`src/rtl/exec_sequencer_pkg.sv`:
```
// Shared definitions for the execution sequencer: FSM states, opcodes, defaults.
package exec_sequencer_pkg;

   typedef enum logic [2:0] {
      IDLE   = 3'd0,
      FETCH  = 3'd1,
      EXEC   = 3'd2,
      MEM    = 3'd3,
      COMMIT = 3'd4,
      HALT   = 3'd5
   } state_t;

   localparam logic [5:0]  OP_RTYPE = 6'h00;
   localparam logic [5:0]  OP_BEQ   = 6'h04;
   localparam logic [5:0]  OP_BNE   = 6'h05;
   localparam logic [5:0]  OP_LW    = 6'h23;
   localparam logic [5:0]  OP_SW    = 6'h2B;

   localparam logic [31:0] HALT_WORD_DEFAULT = 32'hFFFF_FFFF;
   localparam logic [31:0] RESET_PC_DEFAULT  = 32'h0000_0000;

   // Loads and stores are the only instructions that visit the data memory.
   function automatic logic is_mem_op(input logic [5:0] op);
      return (op == OP_LW) || (op == OP_SW);
   endfunction

endpackage

```
`src/rtl/exec_sequencer_pc_next_calc.sv`:
```
// Combinational next-pc: sequential pc+4, or pc+4+offset for a taken beq/bne.
module pc_next_calc
   import exec_sequencer_pkg::*;
(
   input  logic [31:0] i_pc,
   input  logic [31:0] i_instr,
   input  logic        i_zero,
   output logic [31:0] o_next_pc
);

   logic [5:0]         w_opcode;
   logic               w_taken;
   logic signed [31:0] w_offset;
   logic [31:0]        w_seq_pc;
   logic               w_unused;

   assign w_opcode  = i_instr[31:26];
   // Word offset: sign-extended immediate scaled by 4.
   assign w_offset  = {{14{i_instr[15]}}, i_instr[15:0], 2'b00};
   assign w_taken   = ((w_opcode == OP_BEQ) &&  i_zero) ||
                      ((w_opcode == OP_BNE) && !i_zero);
   // Addition wraps modulo 2^32 by construction.
   assign w_seq_pc  = i_pc + 32'd4;
   assign o_next_pc = w_taken ? (w_seq_pc + $unsigned(w_offset)) : w_seq_pc;

   // Register-field bits play no part in control flow.
   assign w_unused  = ^i_instr[25:16];

endmodule

```
`src/rtl/exec_sequencer.sv`:
```
// Multi-cycle instruction sequencer: fetch, decode/execute, optional memory
// access, then a single-cycle commit pulse to the external datapath.
module exec_sequencer
   import exec_sequencer_pkg::*;
#(
   parameter logic [31:0] RESET_PC  = RESET_PC_DEFAULT,
   parameter logic [31:0] HALT_WORD = HALT_WORD_DEFAULT
) (
   input  logic        clock,
   input  logic        reset,
   input  logic        run,
   output logic        imem_req,
   output logic [31:0] imem_addr,
   input  logic        imem_ack,
   input  logic [31:0] imem_rdata,
   output logic        dmem_req,
   output logic        dmem_we,
   output logic [31:0] dmem_addr,
   output logic [31:0] dmem_wdata,
   input  logic        dmem_ack,
   input  logic [31:0] dmem_rdata,
   output logic [31:0] alu_instr,
   output logic [31:0] alu_read_data,
   input  logic [31:0] alu_result,
   input  logic [31:0] alu_store_data,
   input  logic        alu_zero,
   output logic        alu_step,
   output logic [31:0] pc,
   output logic        busy,
   output logic        halted,
   output logic [31:0] instr_count
);

   state_t      r_state, w_state_nxt;
   logic [31:0] r_pc, r_instr_count, r_alu_instr, r_alu_read_data;
   logic [31:0] r_dmem_addr, r_dmem_wdata;
   logic        r_dmem_we;
   logic        w_imem_req, w_dmem_req, w_alu_step, w_busy, w_halted;
   logic [5:0]  w_opcode;
   logic        w_is_halt_word;
   logic [31:0] w_pc_next;

   assign w_opcode       = r_alu_instr[31:26];
   assign w_is_halt_word = (imem_rdata == HALT_WORD);

   // alu_zero only matters while committing, since pc is only written then.
   pc_next_calc u_pc_next (
      .i_pc      (r_pc),
      .i_instr   (r_alu_instr),
      .i_zero    (alu_zero),
      .o_next_pc (w_pc_next)
   );

   // State register
   always_ff @(posedge clock) begin
      if (reset) r_state <= IDLE;
      else       r_state <= w_state_nxt;
   end

   // Next-state decode and state-derived outputs; acks only count while the
   // matching request is raised, which is implied by the state they are used in.
   always_comb begin
      w_state_nxt = r_state;
      w_imem_req  = 1'b0;
      w_dmem_req  = 1'b0;
      w_alu_step  = 1'b0;
      w_busy      = 1'b0;
      w_halted    = 1'b0;
      case (r_state)
         IDLE: begin
            if (run) w_state_nxt = FETCH;
         end
         FETCH: begin
            w_imem_req = 1'b1;
            w_busy     = 1'b1;
            if (imem_ack) w_state_nxt = w_is_halt_word ? HALT : EXEC;
         end
         EXEC: begin
            w_busy      = 1'b1;
            w_state_nxt = is_mem_op(w_opcode) ? MEM : COMMIT;
         end
         MEM: begin
            w_dmem_req = 1'b1;
            w_busy     = 1'b1;
            if (dmem_ack) w_state_nxt = COMMIT;
         end
         COMMIT: begin
            w_alu_step  = 1'b1;
            w_busy      = 1'b1;
            w_state_nxt = FETCH;
         end
         HALT: begin
            w_halted = 1'b1;
         end
         default: w_state_nxt = IDLE;
      endcase
   end

   // Architectural registers: latched instruction, memory operands, pc, count
   always_ff @(posedge clock) begin
      if (reset) begin
         r_pc            <= RESET_PC;
         r_instr_count   <= 32'd0;
         r_alu_instr     <= 32'd0;
         r_alu_read_data <= 32'd0;
         r_dmem_addr     <= 32'd0;
         r_dmem_wdata    <= 32'd0;
         r_dmem_we       <= 1'b0;
      end else begin
         case (r_state)
            FETCH: begin
               if (imem_ack && !w_is_halt_word) r_alu_instr <= imem_rdata;
            end
            EXEC: begin
               if (is_mem_op(w_opcode)) begin
                  r_dmem_addr  <= alu_result;
                  r_dmem_wdata <= alu_store_data;
                  r_dmem_we    <= (w_opcode == OP_SW);
               end
            end
            MEM: begin
               if (dmem_ack && (w_opcode == OP_LW)) r_alu_read_data <= dmem_rdata;
            end
            COMMIT: begin
               r_pc <= w_pc_next;
               if (r_instr_count != 32'hFFFF_FFFF) r_instr_count <= r_instr_count + 32'd1;
            end
            default: ;
         endcase
      end
   end

   assign imem_req      = w_imem_req;
   assign imem_addr     = r_pc;
   assign dmem_req      = w_dmem_req;
   assign dmem_we       = r_dmem_we;
   assign dmem_addr     = r_dmem_addr;
   assign dmem_wdata    = r_dmem_wdata;
   assign alu_instr     = r_alu_instr;
   assign alu_read_data = r_alu_read_data;
   assign alu_step      = w_alu_step;
   assign pc            = r_pc;
   assign busy          = w_busy;
   assign halted        = w_halted;
   assign instr_count   = r_instr_count;

endmodule
```
`config.mk`:
```
export PLATFORM = asap7
export DESIGN_NAME = exec_sequencer
export DESIGN_NICKNAME = d
export VERILOG_FILES = /design/src/rtl/exec_sequencer_pkg.sv /design/src/rtl/exec_sequencer_pc_next_calc.sv /design/src/rtl/exec_sequencer.sv
export SDC_FILE = /design/constraint.sdc
export NUM_CORES = 1
export LEC_CHECK = 0
export BUFFER_PORTS_ARGS = -buffer_cell BUFx4_ASAP7_75t_R
export CAP_MARGIN = 5
export CELL_PAD_IN_SITES_DETAIL_PLACEMENT = 2
export CELL_PAD_IN_SITES_GLOBAL_PLACEMENT = 2
export CORE_MARGIN = 1
export CORE_UTILIZATION = 30
export CORNER = WC
export DETAILED_ROUTE_END_ITERATION = 8
export GPL_ROUTABILITY_DRIVEN = 0
export PLACE_DENSITY = 0.77
export SLEW_MARGIN = 10
export SYNTH_ARGS = -nofsm -noshare
export SYNTH_HDL_FRONTEND = slang
export SYNTH_SLANG_ARGS = --single-unit
export TNS_END_PERCENT = 50
```
`constraint.sdc`:
```
# times in ps, capacitances in fF
create_clock -name clock -period 940 [get_ports clock]
set_clock_uncertainty 5 [all_clocks]
set_input_delay 47 -clock clock [delete_from_list [all_inputs] [get_ports clock]]
set_output_delay 47 -clock clock [all_outputs]
set_load 5 [all_outputs]
```
`asap7_excerpts/config.mk`:
```
# From asap7/config.mk (excerpt)
# The design's config.mk overrides what is set with ?=.
export DONT_USE_CELLS          = *x1p*_ASAP7* *xp*_ASAP7*
export DONT_USE_CELLS          += SDF* ICG*
export PLACE_DENSITY ?= 0.60
export MIN_ROUTING_LAYER       ?= M2
export MIN_CLK_ROUTING_LAYER   ?= M4
export MAX_ROUTING_LAYER       ?= M7
```
`asap7_excerpts/tech.lef`:
```
# From asap7/lef/asap7_tech_1x_201209.lef (excerpt)
LAYER M1
  TYPE ROUTING ;
  DIRECTION VERTICAL ;
  PITCH 0.036 ;
  WIDTH 0.018 ;
END M1
LAYER M2
  TYPE ROUTING ;
  DIRECTION HORIZONTAL ;
  WIDTH 0.018 ;
  PITCH 0.045 0.036 ;
END M2
LAYER M3
  TYPE ROUTING ;
  DIRECTION VERTICAL ;
  PITCH 0.036 ;
  WIDTH 0.018 ;
END M3
LAYER M4
  TYPE ROUTING ;
  DIRECTION HORIZONTAL ;
  PITCH 0.048 ;
  WIDTH 0.024 ;
END M4
LAYER M5
  TYPE ROUTING ;
  DIRECTION VERTICAL ;
  PITCH 0.048 ;
  WIDTH 0.024 ;
END M5
LAYER M6
  TYPE ROUTING ;
  DIRECTION HORIZONTAL ;
  PITCH 0.064 ;
  WIDTH 0.032 ;
END M6
LAYER M7
  TYPE ROUTING ;
  DIRECTION VERTICAL ;
  PITCH 0.064 ;
  WIDTH 0.032 ;
  TYPE ROUTING ;
  DIRECTION VERTICAL ;
END M7
# From asap7/lef/asap7sc7p5t_28_R_1x_220121a.lef (excerpt)
SITE asap7sc7p5t
  CLASS CORE ;
  SIZE 0.054 BY 0.270 ;
END asap7sc7p5t
```
`asap7_excerpts/setRC.tcl`:
```
# From asap7/setRC.tcl (excerpt)
# Resistance in kohm and capacitance in fF, per um of wire. Final timing uses extracted values instead.
set_layer_rc -layer M2 -resistance 4.62311E-02 -capacitance 1.84542E-01
set_layer_rc -layer M3 -resistance 3.63251E-02 -capacitance 1.53955E-01
set_layer_rc -layer M4 -resistance 2.03083E-02 -capacitance 1.89434E-01
set_layer_rc -layer M5 -resistance 1.93005E-02 -capacitance 1.71593E-01
set_layer_rc -layer M6 -resistance 1.18619E-02 -capacitance 1.76146E-01
set_layer_rc -layer M7 -resistance 1.25311E-02 -capacitance 1.47030E-01
set_wire_rc -signal -resistance 3.23151E-02 -capacitance 1.73323E-01
set_wire_rc -clock -resistance 5.13971E-02 -capacitance 1.44549E-01
```
`asap7_excerpts/cells.lib`:
```
/* Excerpt of the cell library that the flow read, with its values unchanged. Cells: for some kinds
   of gate, the type with the most total area after synthesis of run 1. Some cells of the worst
   setup path after layout of run 1 are included. Some of that path's arcs have their delay table,
   with only the index points near the path's slews and loads. Of an arc's conditions, only those
   that set its delay on the path are kept. Further tables are examples, with their first few index
   points only. All files have the units and conditions of the first. Everything else is left out.
   */
/* asap7/lib/NLDM/asap7sc7p5t_INVBUF_RVT_SS_nldm_220122.lib.gz */
library (asap7sc7p5t_INVBUF_RVT_SS_nldm_211120) {
  delay_model : table_lookup;
  capacitive_load_unit (1,ff);
  leakage_power_unit : "1pW";
  time_unit : "1ps";
  voltage_unit : "1V";
  nom_temperature : 100;
  nom_voltage : 0.63;
  operating_conditions (PVT_0P63V_100C) {
    process : 1;
    temperature : 100;
    voltage : 0.63;
  }
  lu_table_template (delay_template_7x7_x1) {
    variable_1 : input_net_transition;
    variable_2 : total_output_net_capacitance;
  }
  cell (BUFx2_ASAP7_75t_R) {
    area : 0.0729;
    leakage_power () {
      value : 1885.9;
    }
    pin (Y) {
      direction : output;
      function : "A";
      timing () {
        related_pin : "A";
        timing_sense : positive_unate;
        timing_type : combinational;
        cell_fall (delay_template_7x7_x1) {
          index_1 ("40, 80");
          index_2 ("11.52, 23.04");
          values ( \
            "66.8659, 94.9252", \
            "78.8034, 106.827" \
          );
        }
      }
    }
    pin (A) {
      direction : input;
      capacitance : 0.5065;
      rise_capacitance : 0.5065;
      fall_capacitance : 0.506375;
    }
  }
}
/* asap7/lib/NLDM/asap7sc7p5t_OA_RVT_SS_nldm_211120.lib.gz */
library (asap7sc7p5t_OA_RVT_SS_nldm_211120) {
  lu_table_template (delay_template_7x7_x1) {
    variable_1 : input_net_transition;
    variable_2 : total_output_net_capacitance;
  }
  cell (OA211x2_ASAP7_75t_R) {
    area : 0.11664;
    leakage_power () {
      value : 2244.72;
    }
    pin (Y) {
      direction : output;
      function : "(A1 * B * C) + (A2 * B * C)";
    }
    pin (A1) {
      direction : input;
      capacitance : 0.452518;
      rise_capacitance : 0.450054;
      fall_capacitance : 0.452518;
    }
    pin (A2) {
      direction : input;
      capacitance : 0.481403;
      rise_capacitance : 0.481403;
      fall_capacitance : 0.480953;
    }
    pin (B) {
      direction : input;
      capacitance : 0.364942;
      rise_capacitance : 0.364942;
      fall_capacitance : 0.359935;
    }
    pin (C) {
      direction : input;
      capacitance : 0.375156;
      rise_capacitance : 0.375156;
      fall_capacitance : 0.368269;
    }
  }
  cell (OA31x2_ASAP7_75t_R) {
    area : 0.2187;
    pin (Y) {
      direction : output;
      function : "(A1 * B1) + (A2 * B1) + (A3 * B1)";
      timing () {
        related_pin : "B1";
        timing_sense : positive_unate;
        timing_type : combinational;
        when : "(A1 * !A2 * !A3)";
        cell_fall (delay_template_7x7_x1) {
          index_1 ("10, 20");
          index_2 ("1.44, 2.88, 5.76");
          values ( \
            "42.1689, 48.3477, 58.014", \
            "45.6866, 51.8657, 61.5282" \
          );
        }
      }
    }
    pin (A1) {
      direction : input;
      capacitance : 0.82115;
      rise_capacitance : 0.811199;
      fall_capacitance : 0.82115;
    }
    pin (A2) {
      direction : input;
      capacitance : 0.825409;
      rise_capacitance : 0.817764;
      fall_capacitance : 0.825409;
    }
    pin (A3) {
      direction : input;
      capacitance : 1.00409;
      rise_capacitance : 1.00409;
      fall_capacitance : 1.00095;
    }
    pin (B1) {
      direction : input;
      capacitance : 0.466158;
      rise_capacitance : 0.466158;
      fall_capacitance : 0.460457;
    }
  }
}
/* asap7/lib/NLDM/asap7sc7p5t_SEQ_RVT_SS_nldm_220123.lib */
library (asap7sc7p5t_SEQ_RVT_SS_nldm_220123) {
  lu_table_template (delay_template_7x7) {
    variable_1 : input_net_transition;
    variable_2 : total_output_net_capacitance;
  }
  power_lut_template (passive_power_template_7x1) {
    variable_1 : input_transition_time;
  }
  cell (DFFHQNx1_ASAP7_75t_R) {
    area : 0.2916;
    leakage_power () {
      value : 3148.24;
    }
    pin (QN) {
      direction : output;
      function : "IQN";
      timing () {
        related_pin : "CLK";
        timing_sense : non_unate;
        timing_type : rising_edge;
        cell_fall (delay_template_7x7) {
          index_1 ("10, 20, 40, 80");
          index_2 ("5.76, 11.52, 23.04");
          values ( \
            "111.196, 142.39, 199.458", \
            "114.813, 145.952, 203.077", \
            "121.647, 152.842, 209.916", \
            "132.27, 163.476, 220.554" \
          );
        }
      }
    }
    pin (CLK) {
      direction : input;
      capacitance : 0.446638;
      rise_capacitance : 0.446567;
      fall_capacitance : 0.446638;
      internal_power () {
        when : "(!D * !QN)";
        fall_power (passive_power_template_7x1) {
          index_1 ("5, 10");
          values ( \
            "0.451302, 0.449199" \
          );
        }
      }
    }
    pin (D) {
      direction : input;
      capacitance : 0.524726;
      rise_capacitance : 0.524726;
      fall_capacitance : 0.518657;
    }
    ff (IQN,IQNN) {
      clocked_on : "CLK";
      next_state : "!D";
    }
  }
}
/* asap7/lib/NLDM/asap7sc7p5t_SIMPLE_RVT_SS_nldm_211120.lib.gz */
library (asap7sc7p5t_SIMPLE_RVT_SS_nldm_211120) {
  lu_table_template (delay_template_7x7_x1) {
    variable_1 : input_net_transition;
    variable_2 : total_output_net_capacitance;
  }
  cell (AND3x2_ASAP7_75t_R) {
    area : 0.10206;
    pin (Y) {
      direction : output;
      function : "(A * B * C)";
      timing () {
        related_pin : "A";
        timing_sense : positive_unate;
        timing_type : combinational;
        cell_fall (delay_template_7x7_x1) {
          index_1 ("10, 20, 40, 80");
          index_2 ("1.44, 2.88, 5.76");
          values ( \
            "25.9685, 30.3721, 38.015", \
            "29.6238, 34.0391, 41.6909", \
            "36.389, 40.8292, 48.5484", \
            "45.9242, 50.7069, 58.6945" \
          );
        }
      }
    }
    pin (A) {
      direction : input;
      capacitance : 0.548068;
      rise_capacitance : 0.547896;
      fall_capacitance : 0.548068;
    }
    pin (B) {
      direction : input;
      capacitance : 0.509482;
      rise_capacitance : 0.509482;
      fall_capacitance : 0.499963;
    }
    pin (C) {
      direction : input;
      capacitance : 0.542222;
      rise_capacitance : 0.542222;
      fall_capacitance : 0.531635;
    }
  }
  cell (OR2x2_ASAP7_75t_R) {
    area : 0.08748;
    leakage_power () {
      value : 1874.86;
    }
    pin (Y) {
      direction : output;
      function : "(A) + (B)";
    }
    pin (A) {
      direction : input;
      capacitance : 0.473034;
      rise_capacitance : 0.464643;
      fall_capacitance : 0.473034;
    }
    pin (B) {
      direction : input;
      capacitance : 0.486821;
      rise_capacitance : 0.486821;
      fall_capacitance : 0.485815;
    }
  }
  cell (OR4x1_ASAP7_75t_R) {
    area : 0.10206;
    pin (Y) {
      direction : output;
      function : "(A) + (B) + (C) + (D)";
      timing () {
        related_pin : "C";
        timing_sense : positive_unate;
        timing_type : combinational;
        cell_fall (delay_template_7x7_x1) {
          index_1 ("20, 40, 80, 160");
          index_2 ("0.72, 1.44, 2.88, 5.76");
          values ( \
            "58.7006, 65.0076, 75.1061, 91.827", \
            "62.1578, 68.4598, 78.5703, 95.2756", \
            "68.5641, 74.97, 85.1382, 101.969", \
            "77.4539, 84.1589, 94.863, 112.248" \
          );
        }
      }
    }
    pin (A) {
      direction : input;
      capacitance : 0.553988;
      rise_capacitance : 0.553988;
      fall_capacitance : 0.55117;
    }
    pin (B) {
      direction : input;
      capacitance : 0.50988;
      rise_capacitance : 0.503481;
      fall_capacitance : 0.50988;
    }
    pin (C) {
      direction : input;
      capacitance : 0.505853;
      rise_capacitance : 0.497947;
      fall_capacitance : 0.505853;
    }
    pin (D) {
      direction : input;
      capacitance : 0.524946;
      rise_capacitance : 0.515291;
      fall_capacitance : 0.524946;
    }
  }
}
```
## Word-level counts from Yosys, hierarchy flattened

Cells that the tools add are included.

- Register bits after elaboration: 196
- Bits in latches: 0
- Bits in writable memories: 0
- Bits in read-only memories: 0
- Bits of input ports: 134
- Output and inout bits: 230
- Word-level logic and storage cells: 53
- Memories: 0

- Add/sub/neg operators: 3
- Multipliers: 0
- Divide/modulo/power cells: 0
- $lt $le $gt $ge: 0
- Equal/unequal tests: 14
- Shift-type cells: 0
- Mux-type cells: 12
- Bitwise operators: 1
- Reduce and logical (&&, ||, !) cells: 15

Operators with widths:

| operator | count |
|---|---|
| adder 32 x 1 -> 32 bit (second input constant) | 1 |
| adder 32 x 3 -> 32 bit (second input constant) | 1 |
| adder 32 bit | 1 |
| equality test 32 bit (second input constant) | 1 |
| two-way mux 32 bit | 1 |
| != test 32 bit (second input constant) | 1 |
| one-hot mux 3 bit (6 select lines) | 1 |
| two-way mux 3 bit | 5 |
| equality test 6 x 3 -> 1 bit (second input constant) | 2 |
| equality test 6 bit (second input constant) | 2 |
| AND reduction 2 bit | 4 |
| equality test 3 x 2 -> 1 bit (second input constant) | 2 |
| equality test 3 bit (second input constant) | 2 |
| != test 2 bit (second input constant) | 3 |
| two-way mux 1 bit | 5 |
| logical AND 1 bit | 4 |
| AND reduction 4 bit | 1 |
| OR reduction 4 bit | 1 |
| equality test 3 x 1 -> 1 bit (second input constant) | 1 |
| logical NOT 3 bit | 1 |
| logical NOT 1 bit | 2 |
| logical OR 1 bit | 2 |
| NOT 1 bit | 1 |

## Depth between registers and ports, before layout

Gate-level depths: netlist of run 1.

- Word-level depth: 4
- Mapped depth: 15
- Mapped depth without buffers: 14

## Cells and area by module

Synthesis of run 1 repeated with hierarchy kept, for this count alone.

- Cell total of the unflattened synthesis: 1,650
- Area total of the unflattened synthesis: 192.223 µm²

Modules (own cells, without submodules):

| module | instances | cells an instance | area each (µm²) | sequential area each (µm²) |
|---|---|---|---|---|
| exec_sequencer | 1 | 1,166 | 138.874 | 57.154 |
| pc_next_calc | 1 | 484 | 53.348 | 0.000 |

## Worst setup path before layout of run 1

No wires, ideal clock.

- Kind: reg2reg
- From: reg r_pc[2] (netlist: imem_addr[2])
- To: reg r_pc[18] (netlist: imem_addr[18])
- Library setup time: 8.2 ps
- Data arrival time: 787.8 ps
- Data required time: 926.8 ps
- Path slack: 138.9 ps
- Cell stages (with the launch flop): 16
- Buffers on the path: 2
- Period minus slack after synthesis: 801.1 ps
- Path through: DFFHQNx1 > BUFx2 > XOR2x2 > FAx1 > OR2x2 > OA31x2 > OR4x1 > AO32x1 > OA21x2 > OA21x2 > OA21x2 > OA21x2 > XNOR2x2 > OR4x1 > OA211x2 > BUFx3

- Word-level cells in the longest chain between the ends: 3

RTL lines:

| element | RTL line | text |
|---|---|---|
| start, declared | exec_sequencer.sv:35 | `logic [31:0] r_pc, r_instr_count, r_alu_instr, r_alu_read_data;` |
| start signal, assigned | exec_sequencer.sv:125 | `r_pc <= w_pc_next;` |
| adder 32 x 3 -> 32 bit * | exec_sequencer_pc_next_calc.sv:23 | `assign w_seq_pc = i_pc + 32'd4;` |
| adder 32 bit | exec_sequencer_pc_next_calc.sv:24 | `assign o_next_pc = w_taken ? (w_seq_pc + $unsigned(w_offset)) : w_seq_pc;` |
| two-way mux 32 bit * | exec_sequencer_pc_next_calc.sv:24 |  |

Every way passes the cells marked *; elsewhere a longest branch is shown, timed or not.
A chain may end at the register's enable or synchronous reset.

## Final worst setup path of run 1

- From: reg r_pc[4] (netlist: imem_addr[4])
- To: reg r_pc[28] (netlist: imem_addr[28])

Same word-level chain as after synthesis.

## Cells and area after synthesis of run 1, for the excerpt's cell types

Cells by type:

| cell type | count | area of all instances (µm²) |
|---|---|---|
| DFFHQNx1 | 194 | 56.570 |
| BUFx2 | 258 | 18.808 |
| OA211x2 | 152 | 17.729 |
| OR2x2 | 108 | 9.448 |
| OR4x1 | 31 | 3.164 |
| OA31x2 | 13 | 2.843 |
| AND3x2 | 1 | 0.102 |
| types not in the excerpt (36) | 836 | 76.880 |
| total | 1,593 | 185.545 |

## Worst setup path after layout of run 1, arc by arc

With extracted wires. A load is pins plus wire; the timer also models wire resistance, so a delay can differ from the table's value at that load.

- Kind: reg2reg
- Clock arrival at the launching flip-flop: 118.2 ps

Arc by arc:

| cell type | pins | edges | wire delay to the input (ps) | input slew (ps) | fanout | load capacitance (fF) | cell delay (ps) | arrival at the output (ps) |
|---|---|---|---|---|---|---|---|---|
| DFFHQNx1 | CLK->QN | rise->fall | 0.0 | 22.9 | 9 | 6.33 | 118.7 | 236.9 |
| OR4x1 | C->Y | fall->fall | 0.4 | 89.0 | 3 | 2.79 | 85.3 | 322.6 |
| BUFx2 | A->Y | fall->fall | 0.6 | 45.4 | 12 | 11.96 | 68.9 | 392.1 |
| NOR3x1 | A->Y | fall->rise | 1.5 | 70.1 | 9 | 7.54 | 75.8 | 469.3 |
| NOR3x1 | B->Y | rise->fall | 0.3 | 125.9 | 2 | 1.25 | 49.6 | 519.2 |
| OR4x1 | C->Y | fall->fall | 0.1 | 46.4 | 4 | 3.53 | 83.0 | 602.4 |
| OA21x2 | A2->Y | fall->fall | 0.8 | 52.6 | 1 | 0.47 | 46.1 | 649.3 |
| OA211x2 | B->Y | fall->fall | 0.0 | 13.8 | 1 | 0.54 | 51.7 | 701.1 |
| OA31x2 | B1->Y | fall->fall | 0.1 | 19.8 | 2 | 1.82 | 47.2 | 748.3 |
| OR3x1 | A->Y | fall->fall | 0.3 | 22.7 | 4 | 3.97 | 64.1 | 812.6 |
| OA21x2 | A2->Y | fall->fall | 0.7 | 52.7 | 2 | 1.59 | 50.3 | 863.6 |
| OR4x1 | D->Y | fall->fall | 0.1 | 19.2 | 1 | 0.60 | 58.5 | 922.2 |
| AND3x2 | A->Y | fall->fall | 0.0 | 23.2 | 1 | 0.62 | 28.2 | 950.5 |

- Data arrival time: 950.5 ps
- Data required time: 1,046.5 ps
- Path slack: 96.0 ps

==> out/results.ini, run 1 <==
[run_status]
status=finished clean

[route]
route.layer.m2.wl_um=2210
drc_errors=0
drt_first_pass_iters=4
ant_nets=0
route.vias.total=15000
wl_per_cell_um=2.89
avgViaCountPerCell=7.32
routed_wl_um=5900
wl_m3_um=2840
first_iter_violations=333
route.m4.wl_um=461

[cells_and_area]
diodes=0
final_cells=2045
synthToLayoutAreaGrowth_pct=22.7
drive_above_1_share_pct=52.5
fin_util_pct=37.3
fill_cells=3634
nets=1985
final_area_sq_um=228

[clocking]
htree_levels=4
cts_buffer_depth=2
cts_tree=done
numCtsBuffers=17
clkTransAtPathRegs_ps=27
cts_sinks=194
cts_root_buf=BUFx8
clk_latency_ps=122

[setup_path]
r2r_start=imem_addr[4]$_SDFFE_PP0P_
reg2reg_to=imem_addr[28]$_SDFFE_PP0P_
ff2ff_path_depth=12
r2r_slack_ps=96
critPathMaxFanout=12
critPathKind=reg2reg
worstPathArrival_ps=950
end_kind=register
crit_start=imem_addr[4]$_SDFFE_PP0P_
critPathLaunchType=register
critical_path_required_ps=1046

[synth]
synth.most_common_cell=BUFx2
synth_common_cells=258 x BUFx2, 210 x INVx1, 194 x DFFHQNx1
seq_area_frac_synth_pct=30.5
synth_top_flop_cell=DFFHQNx1
ys_ff_latch=194
synth_area_leaders=DFFHQNx1 30%, BUFx2 10%, OA211x2 9.6%
ys_async_sr_fraction_pct=0
yosys.area.top_type_share_pct=30.5
yosysTopAreaCell=DFFHQNx1
syn_area_sq_um=186
avgSynthCellArea_sq_um=0.116
ys_types=43
syn_inst=1593
ys_warn_count=1

[die]
die_y_um=26.9
die_area_sq_um=722
fp.coreArea_sq_um=610
fp-row-count=91
pin_count=364
dieWidth_um=26.9
start_util_pct=30.4

[sta]
fin_tns_setup_ps=0
finalSetupViolCount=0
slew_viol_final=0
post-route-min-period_ps=844
fin_crit_sh_pct=89.8
finalWorstSetupSlack_ps=96.0
worstMarginPinSlew_ps=256
hold_slack_ps=7.64
slew_headroom_pct=19.9
clock.fmax_mhz=1180
rsz0062_at_grt=false
finalHoldViolations=0

[grt]
grt_usage_pct=9.44
grt_max_degree=86
grt_pass1_vias=14900
grt-ovfl-total=0
grt_pass1_wl_um=8540

[power_and_ir_drop]
power_uw=838
leakage_nw=3580
max-vdd-ir-drop_mv=1.24
p_per_area_nw_per_um2=3680

[placed_design]
placed_area_sq_um=210
place_inst=1893
pre_cts_ws_ps=109
dp_hpwl_um=4140
io_buffer_count=359

[min_path]
worst_hold_path.num_cells=3
hp-class=in2reg
min_to=alu_read_data[9]$_SDFFE_PP0P_
hp-start=dmem_rdata[9]

[flow_run]
drv_cap=0

state kept, by name (all words and copies together), names as in the netlist:
| name | count |
|---|---|
| alu_read_data | 32 |
| imem_addr | 30 |
| dmem_wdata | 32 |
| alu_instr | 32 |
| dmem_addr | 32 |
| instr_count | 32 |
| r_state | 3 |
| dmem_we | 1 |
power by group:
part | internal (mW) | switching, mW | total, mW
Sequential | 0.229 | 0.0264 | 0.256
Combinational | 0.173 | 0.197 | 0.373
Clock | 0.114 | 0.0946 | 0.209
repair_timing:
| item | CTS | global route |
|---|---|---|
| endpoints found under the setup margin | 0 | 0 |
| setup buffers | 0 | 0 |
| hold buffers | 82 | 38 |
| gates resized for setup | 0 | 0 |
| endpoints found under the hold margin | 84 | 38 |
placed cells by master, fill, tap and decap left out, types with 14 or more instances in the layout:
cell,count
BUFx4,359
INVx1,206
DFFHQNx1,193
OA211x2,152
BUFx2,136
OR2x2,108
NAND2x1,92
AO21x1,75
OR3x1,72
XNOR2x2,54
OA21x2,54
AND3x1,53
AND2x2,36
OR4x1,31
NOR2x1,26
NOR3x1,24
OAI21x1,21
AND4x1,20
BUFx16f,16
AOI211x1,14
cell type report:
class                   instances  area, sq um  area share, %
multi-input cells             920         99.9           43.9
flip-flops and latches        194         56.6           24.9
repair buffers                503         47.3           20.8
inverters                     210         9.29           4.08
clock buffers                  20         5.92           2.60
well taps                     182         5.31           2.33
clock inverters                12         3.13           1.38
tie cells                       4        0.175         0.0769
logic make-up after synthesis:
| group | share of synthesized area [%] |
|---|---|
| compound gates | 23.5 |
| simple gates | 24.8 |
| other cells | 0.0236 |
| xor+xnor | 5.20 |
| buf+inv | 15.7 |
| flops | 30.5 |
| fa+ha+maj | 0.393 |
metal layers:
metal | GRT usage (%) | part of all wire (%)
M2 | 19.0 | 37
M3 | 18.8 | 48
M4 | 4.09 | 7.8
M5 | 4.32 | 6.6
M6 | 0 | 0
M7 | 0 | 0
worst max path at each step:
stage                                  to  slack [ps]
2_1_floorplan  imem_addr[18]$_SDFFE_PP0P_         139
3_3_place_gp   imem_addr[28]$_SDFFE_PP0P_         122
3_5_place_dp   imem_addr[28]$_SDFFE_PP0P_         109
4_1_cts        imem_addr[28]$_SDFFE_PP0P_          99
5_1_grt        imem_addr[31]$_SDFFE_PP0P_          78
6_report       imem_addr[28]$_SDFFE_PP0P_          96
critical path, stage by stage (launching register included):
cell and delay [ps]:
DFFHQNx1 119, OR4x1 85, BUFx2 69, NOR3x1 76, NOR3x1 50, OR4x1 83
OA21x2 46, OA211x2 52, OA31x2 47, OR3x1 64, OA21x2 50, OR4x1 59
AND3x2 28
(Power assumes the default switching activity.)
==> run 2: changes to the inputs <==
--- a/config.mk
+++ b/config.mk
@@ -5,6 +5,7 @@
 export SDC_FILE = /design/constraint.sdc
 export NUM_CORES = 1
 export LEC_CHECK = 0
+export ABC_AREA = 1
 export BUFFER_PORTS_ARGS = -buffer_cell BUFx4_ASAP7_75t_R
 export CAP_MARGIN = 5
 export CELL_PAD_IN_SITES_DETAIL_PLACEMENT = 2
@@ -15,7 +16,6 @@
 export DETAILED_ROUTE_END_ITERATION = 8
 export GPL_ROUTABILITY_DRIVEN = 0
 export PLACE_DENSITY = 0.77
-export SLEW_MARGIN = 10
 export SYNTH_ARGS = -nofsm -noshare
 export SYNTH_HDL_FRONTEND = slang
 export SYNTH_SLANG_ARGS = --single-unit
==> out/results.ini, run 2 <==
[synth]
ys_warn_count=1
syn_inst=1728
synth.most_common_cell=INVx1
yosysTopAreaCell=DFFHQNx1
ys_async_sr_fraction_pct=0
ys_ff_latch=194
syn_area_sq_um=193
synth_common_cells=267 x INVx1, 254 x NAND2x1, 238 x BUFx2
yosys.area.top_type_share_pct=29.3
ys_types=38
seq_area_frac_synth_pct=29.3
synth_area_leaders=DFFHQNx1 29%, NAND2x1 12%, BUFx2 9.0%
avgSynthCellArea_sq_um=0.112
synth_top_flop_cell=DFFHQNx1

[cells_and_area]
diodes=0
fill_cells=3958
final_cell_mix=359 x BUFx4, 265 x INVx1, 254 x NAND2x1
final_area_sq_um=242
drive_above_1_share_pct=42.9
nets=2186
fin_util_pct=38.1
synthToLayoutAreaGrowth_pct=25.4
final_common_cell=BUFx4
final_cells=2297

[route]
drc_errors=0
first_iter_violations=247
avgViaCountPerCell=6.79
routed_wl_um=6320
wl_per_cell_um=2.75
route.vias.total=15600
drt_first_pass_iters=4
ant_nets=0

[min_path]
min_to=alu_read_data[11]$_SDFFE_PP0P_
hp-start=dmem_rdata[11]
hp-class=in2reg
worst_hold_path.num_cells=3

[die]
die_area_sq_um=749
pin_count=364
die_y_um=27.4
fp.coreArea_sq_um=636
fp-row-count=93
start_util_pct=30.4
dieWidth_um=27.4

[power_and_ir_drop]
p_int_uw=451
seqPwrFrac_pct=32.3
p_clk_share_pct=28.7
p_per_area_nw_per_um2=3080
max-vdd-ir-drop_mv=1.21
p_switching_uw=291
comb_power_share_pct=39.1
leakage_nw=3750
sw_frac_of_total_pct=39.0
power_uw=746

[flow_run]
drv_cap=0

[clocking]
htree_levels=4
cts_setup_buffers=0
cts_root_buf=BUFx8
clkTransAtPathRegs_ps=32
clk_latency_ps=121
cts_tree=done
cts_hold_buf=166
post_cts_resized=0
cts_buffer_depth=2
numCtsBuffers=17
cts_sinks=194

[grt]
grt_pass1_wl_um=9360
grt_pass1_vias=15700
grt_max_degree=101
grt_usage_pct=10.0
grt-ovfl-total=0

[sta]
clock.fmax_mhz=1230
worstMarginPinSlew_ps=268
post-route-min-period_ps=811
finalWorstSetupSlack_ps=129
hold_slack_ps=4.04
slew_viol_final=0
finalSetupViolCount=0
fin_tns_setup_ps=0
rsz0062_at_grt=false
slew_headroom_pct=16.1
fin_crit_sh_pct=86.2
finalHoldViolations=0

[setup_path]
ff2ff_path_depth=19
critPathKind=reg2reg
reg2reg_to=instr_count[12]$_SDFFE_PP0P_
worstPathArrival_ps=898
critPathMaxFanout=20
r2r_start=instr_count[1]$_SDFFE_PP0P_
end_kind=register
critical_path_required_ps=1027
critPathLaunchType=register
r2r_slack_ps=129

[run_status]
status=finished clean

[placed_design]
place_inst=2095
dp_hpwl_um=4480
placed_area_sq_um=220
pre_cts_ws_ps=137
io_buffer_count=359

## run 2: worst max-delay path, cell delays in order (launching register included)
cell,delay (ps)
DFFHQNx1,98
INVx4,22
NAND2x2,22
NOR2x2,22
NAND2x1,28
NOR2x1,32
NAND2x1,39
NOR2x2,36
NAND2x2,31
NOR2x2,26
NAND2x2,27
NOR2x2,25
NAND2x2,32
NOR2x2,22
AO21x1,68
NAND2x2,59
BUFx3,74
AND2x2,57
NOR2x1,22
NOR3x1,21
## run 2: cell type report
class                      count  area (sq um)  share of cell area, %
tie                            4         0.175                 0.0723
timing repair buffer         546          50.5                   20.9
clock inverter                14          4.23                   1.75
inverter                     279          12.5                   5.16
clock buffer                  18          5.51                   2.28
sequential                   194          56.6                   23.4
tap                          233          6.79                   2.81
multi-input combinational   1009           106                   43.7
## run 2: worst max path at each step
stage | slack (ps) | endpoint | cells after the start | from
after global routing | 86 | instr_count[12]$_SDFFE_PP0P_ | 19 | instr_count[1]$_SDFFE_PP0P_
after global placement | 156 | instr_count[12]$_SDFFE_PP0P_ | 19 | instr_count[1]$_SDFFE_PP0P_
after detailed placement | 137 | instr_count[12]$_SDFFE_PP0P_ | 19 | instr_count[1]$_SDFFE_PP0P_
after CTS | 129 | instr_count[12]$_SDFFE_PP0P_ | 19 | instr_count[1]$_SDFFE_PP0P_
final | 129 | instr_count[12]$_SDFFE_PP0P_ | 19 | instr_count[1]$_SDFFE_PP0P_
after floorplan | 249 | instr_count[27]$_SDFFE_PP0P_ | 19 | instr_count[1]$_SDFFE_PP0P_
## run 2: routing by layer
metal,routed length [um],vias to the layer above,share of wire (%),track usage [%]
M7,0,-,0,0
M6,0,0,0,0
M5,208,4,3.3,2.40
M4,618,216,9.8,4.72
M3,3120,763,49,20.8
M2,2380,8628,38,20.8
M1,-,5991,-,-
## run 2: power groups by stage
stage	clock network [mW]	logic, mW	registers [mW]
after floorplan	0	0.231	0.241
after global placement	0	0.279	0.247
after detailed placement	0	0.282	0.248
after CTS	0.218	0.293	0.241
after global routing	0.223	0.305	0.242
final	0.214	0.291	0.240
## run 2: kinds of logic after synthesis
| group | Yosys count | share of synthesized area (%) |
|---|---|---|
| xor gates and xnor gates | 45 | 3.74 |
| and+or+nand+nor | 532 | 26.2 |
| other | 1 | 0.0226 |
| AOI/OAI and AO/OA | 429 | 24.6 |
| buffers and inverters | 524 | 15.9 |
| DFF | 194 | 29.3 |
| adders and majority gates | 3 | 0.242 |
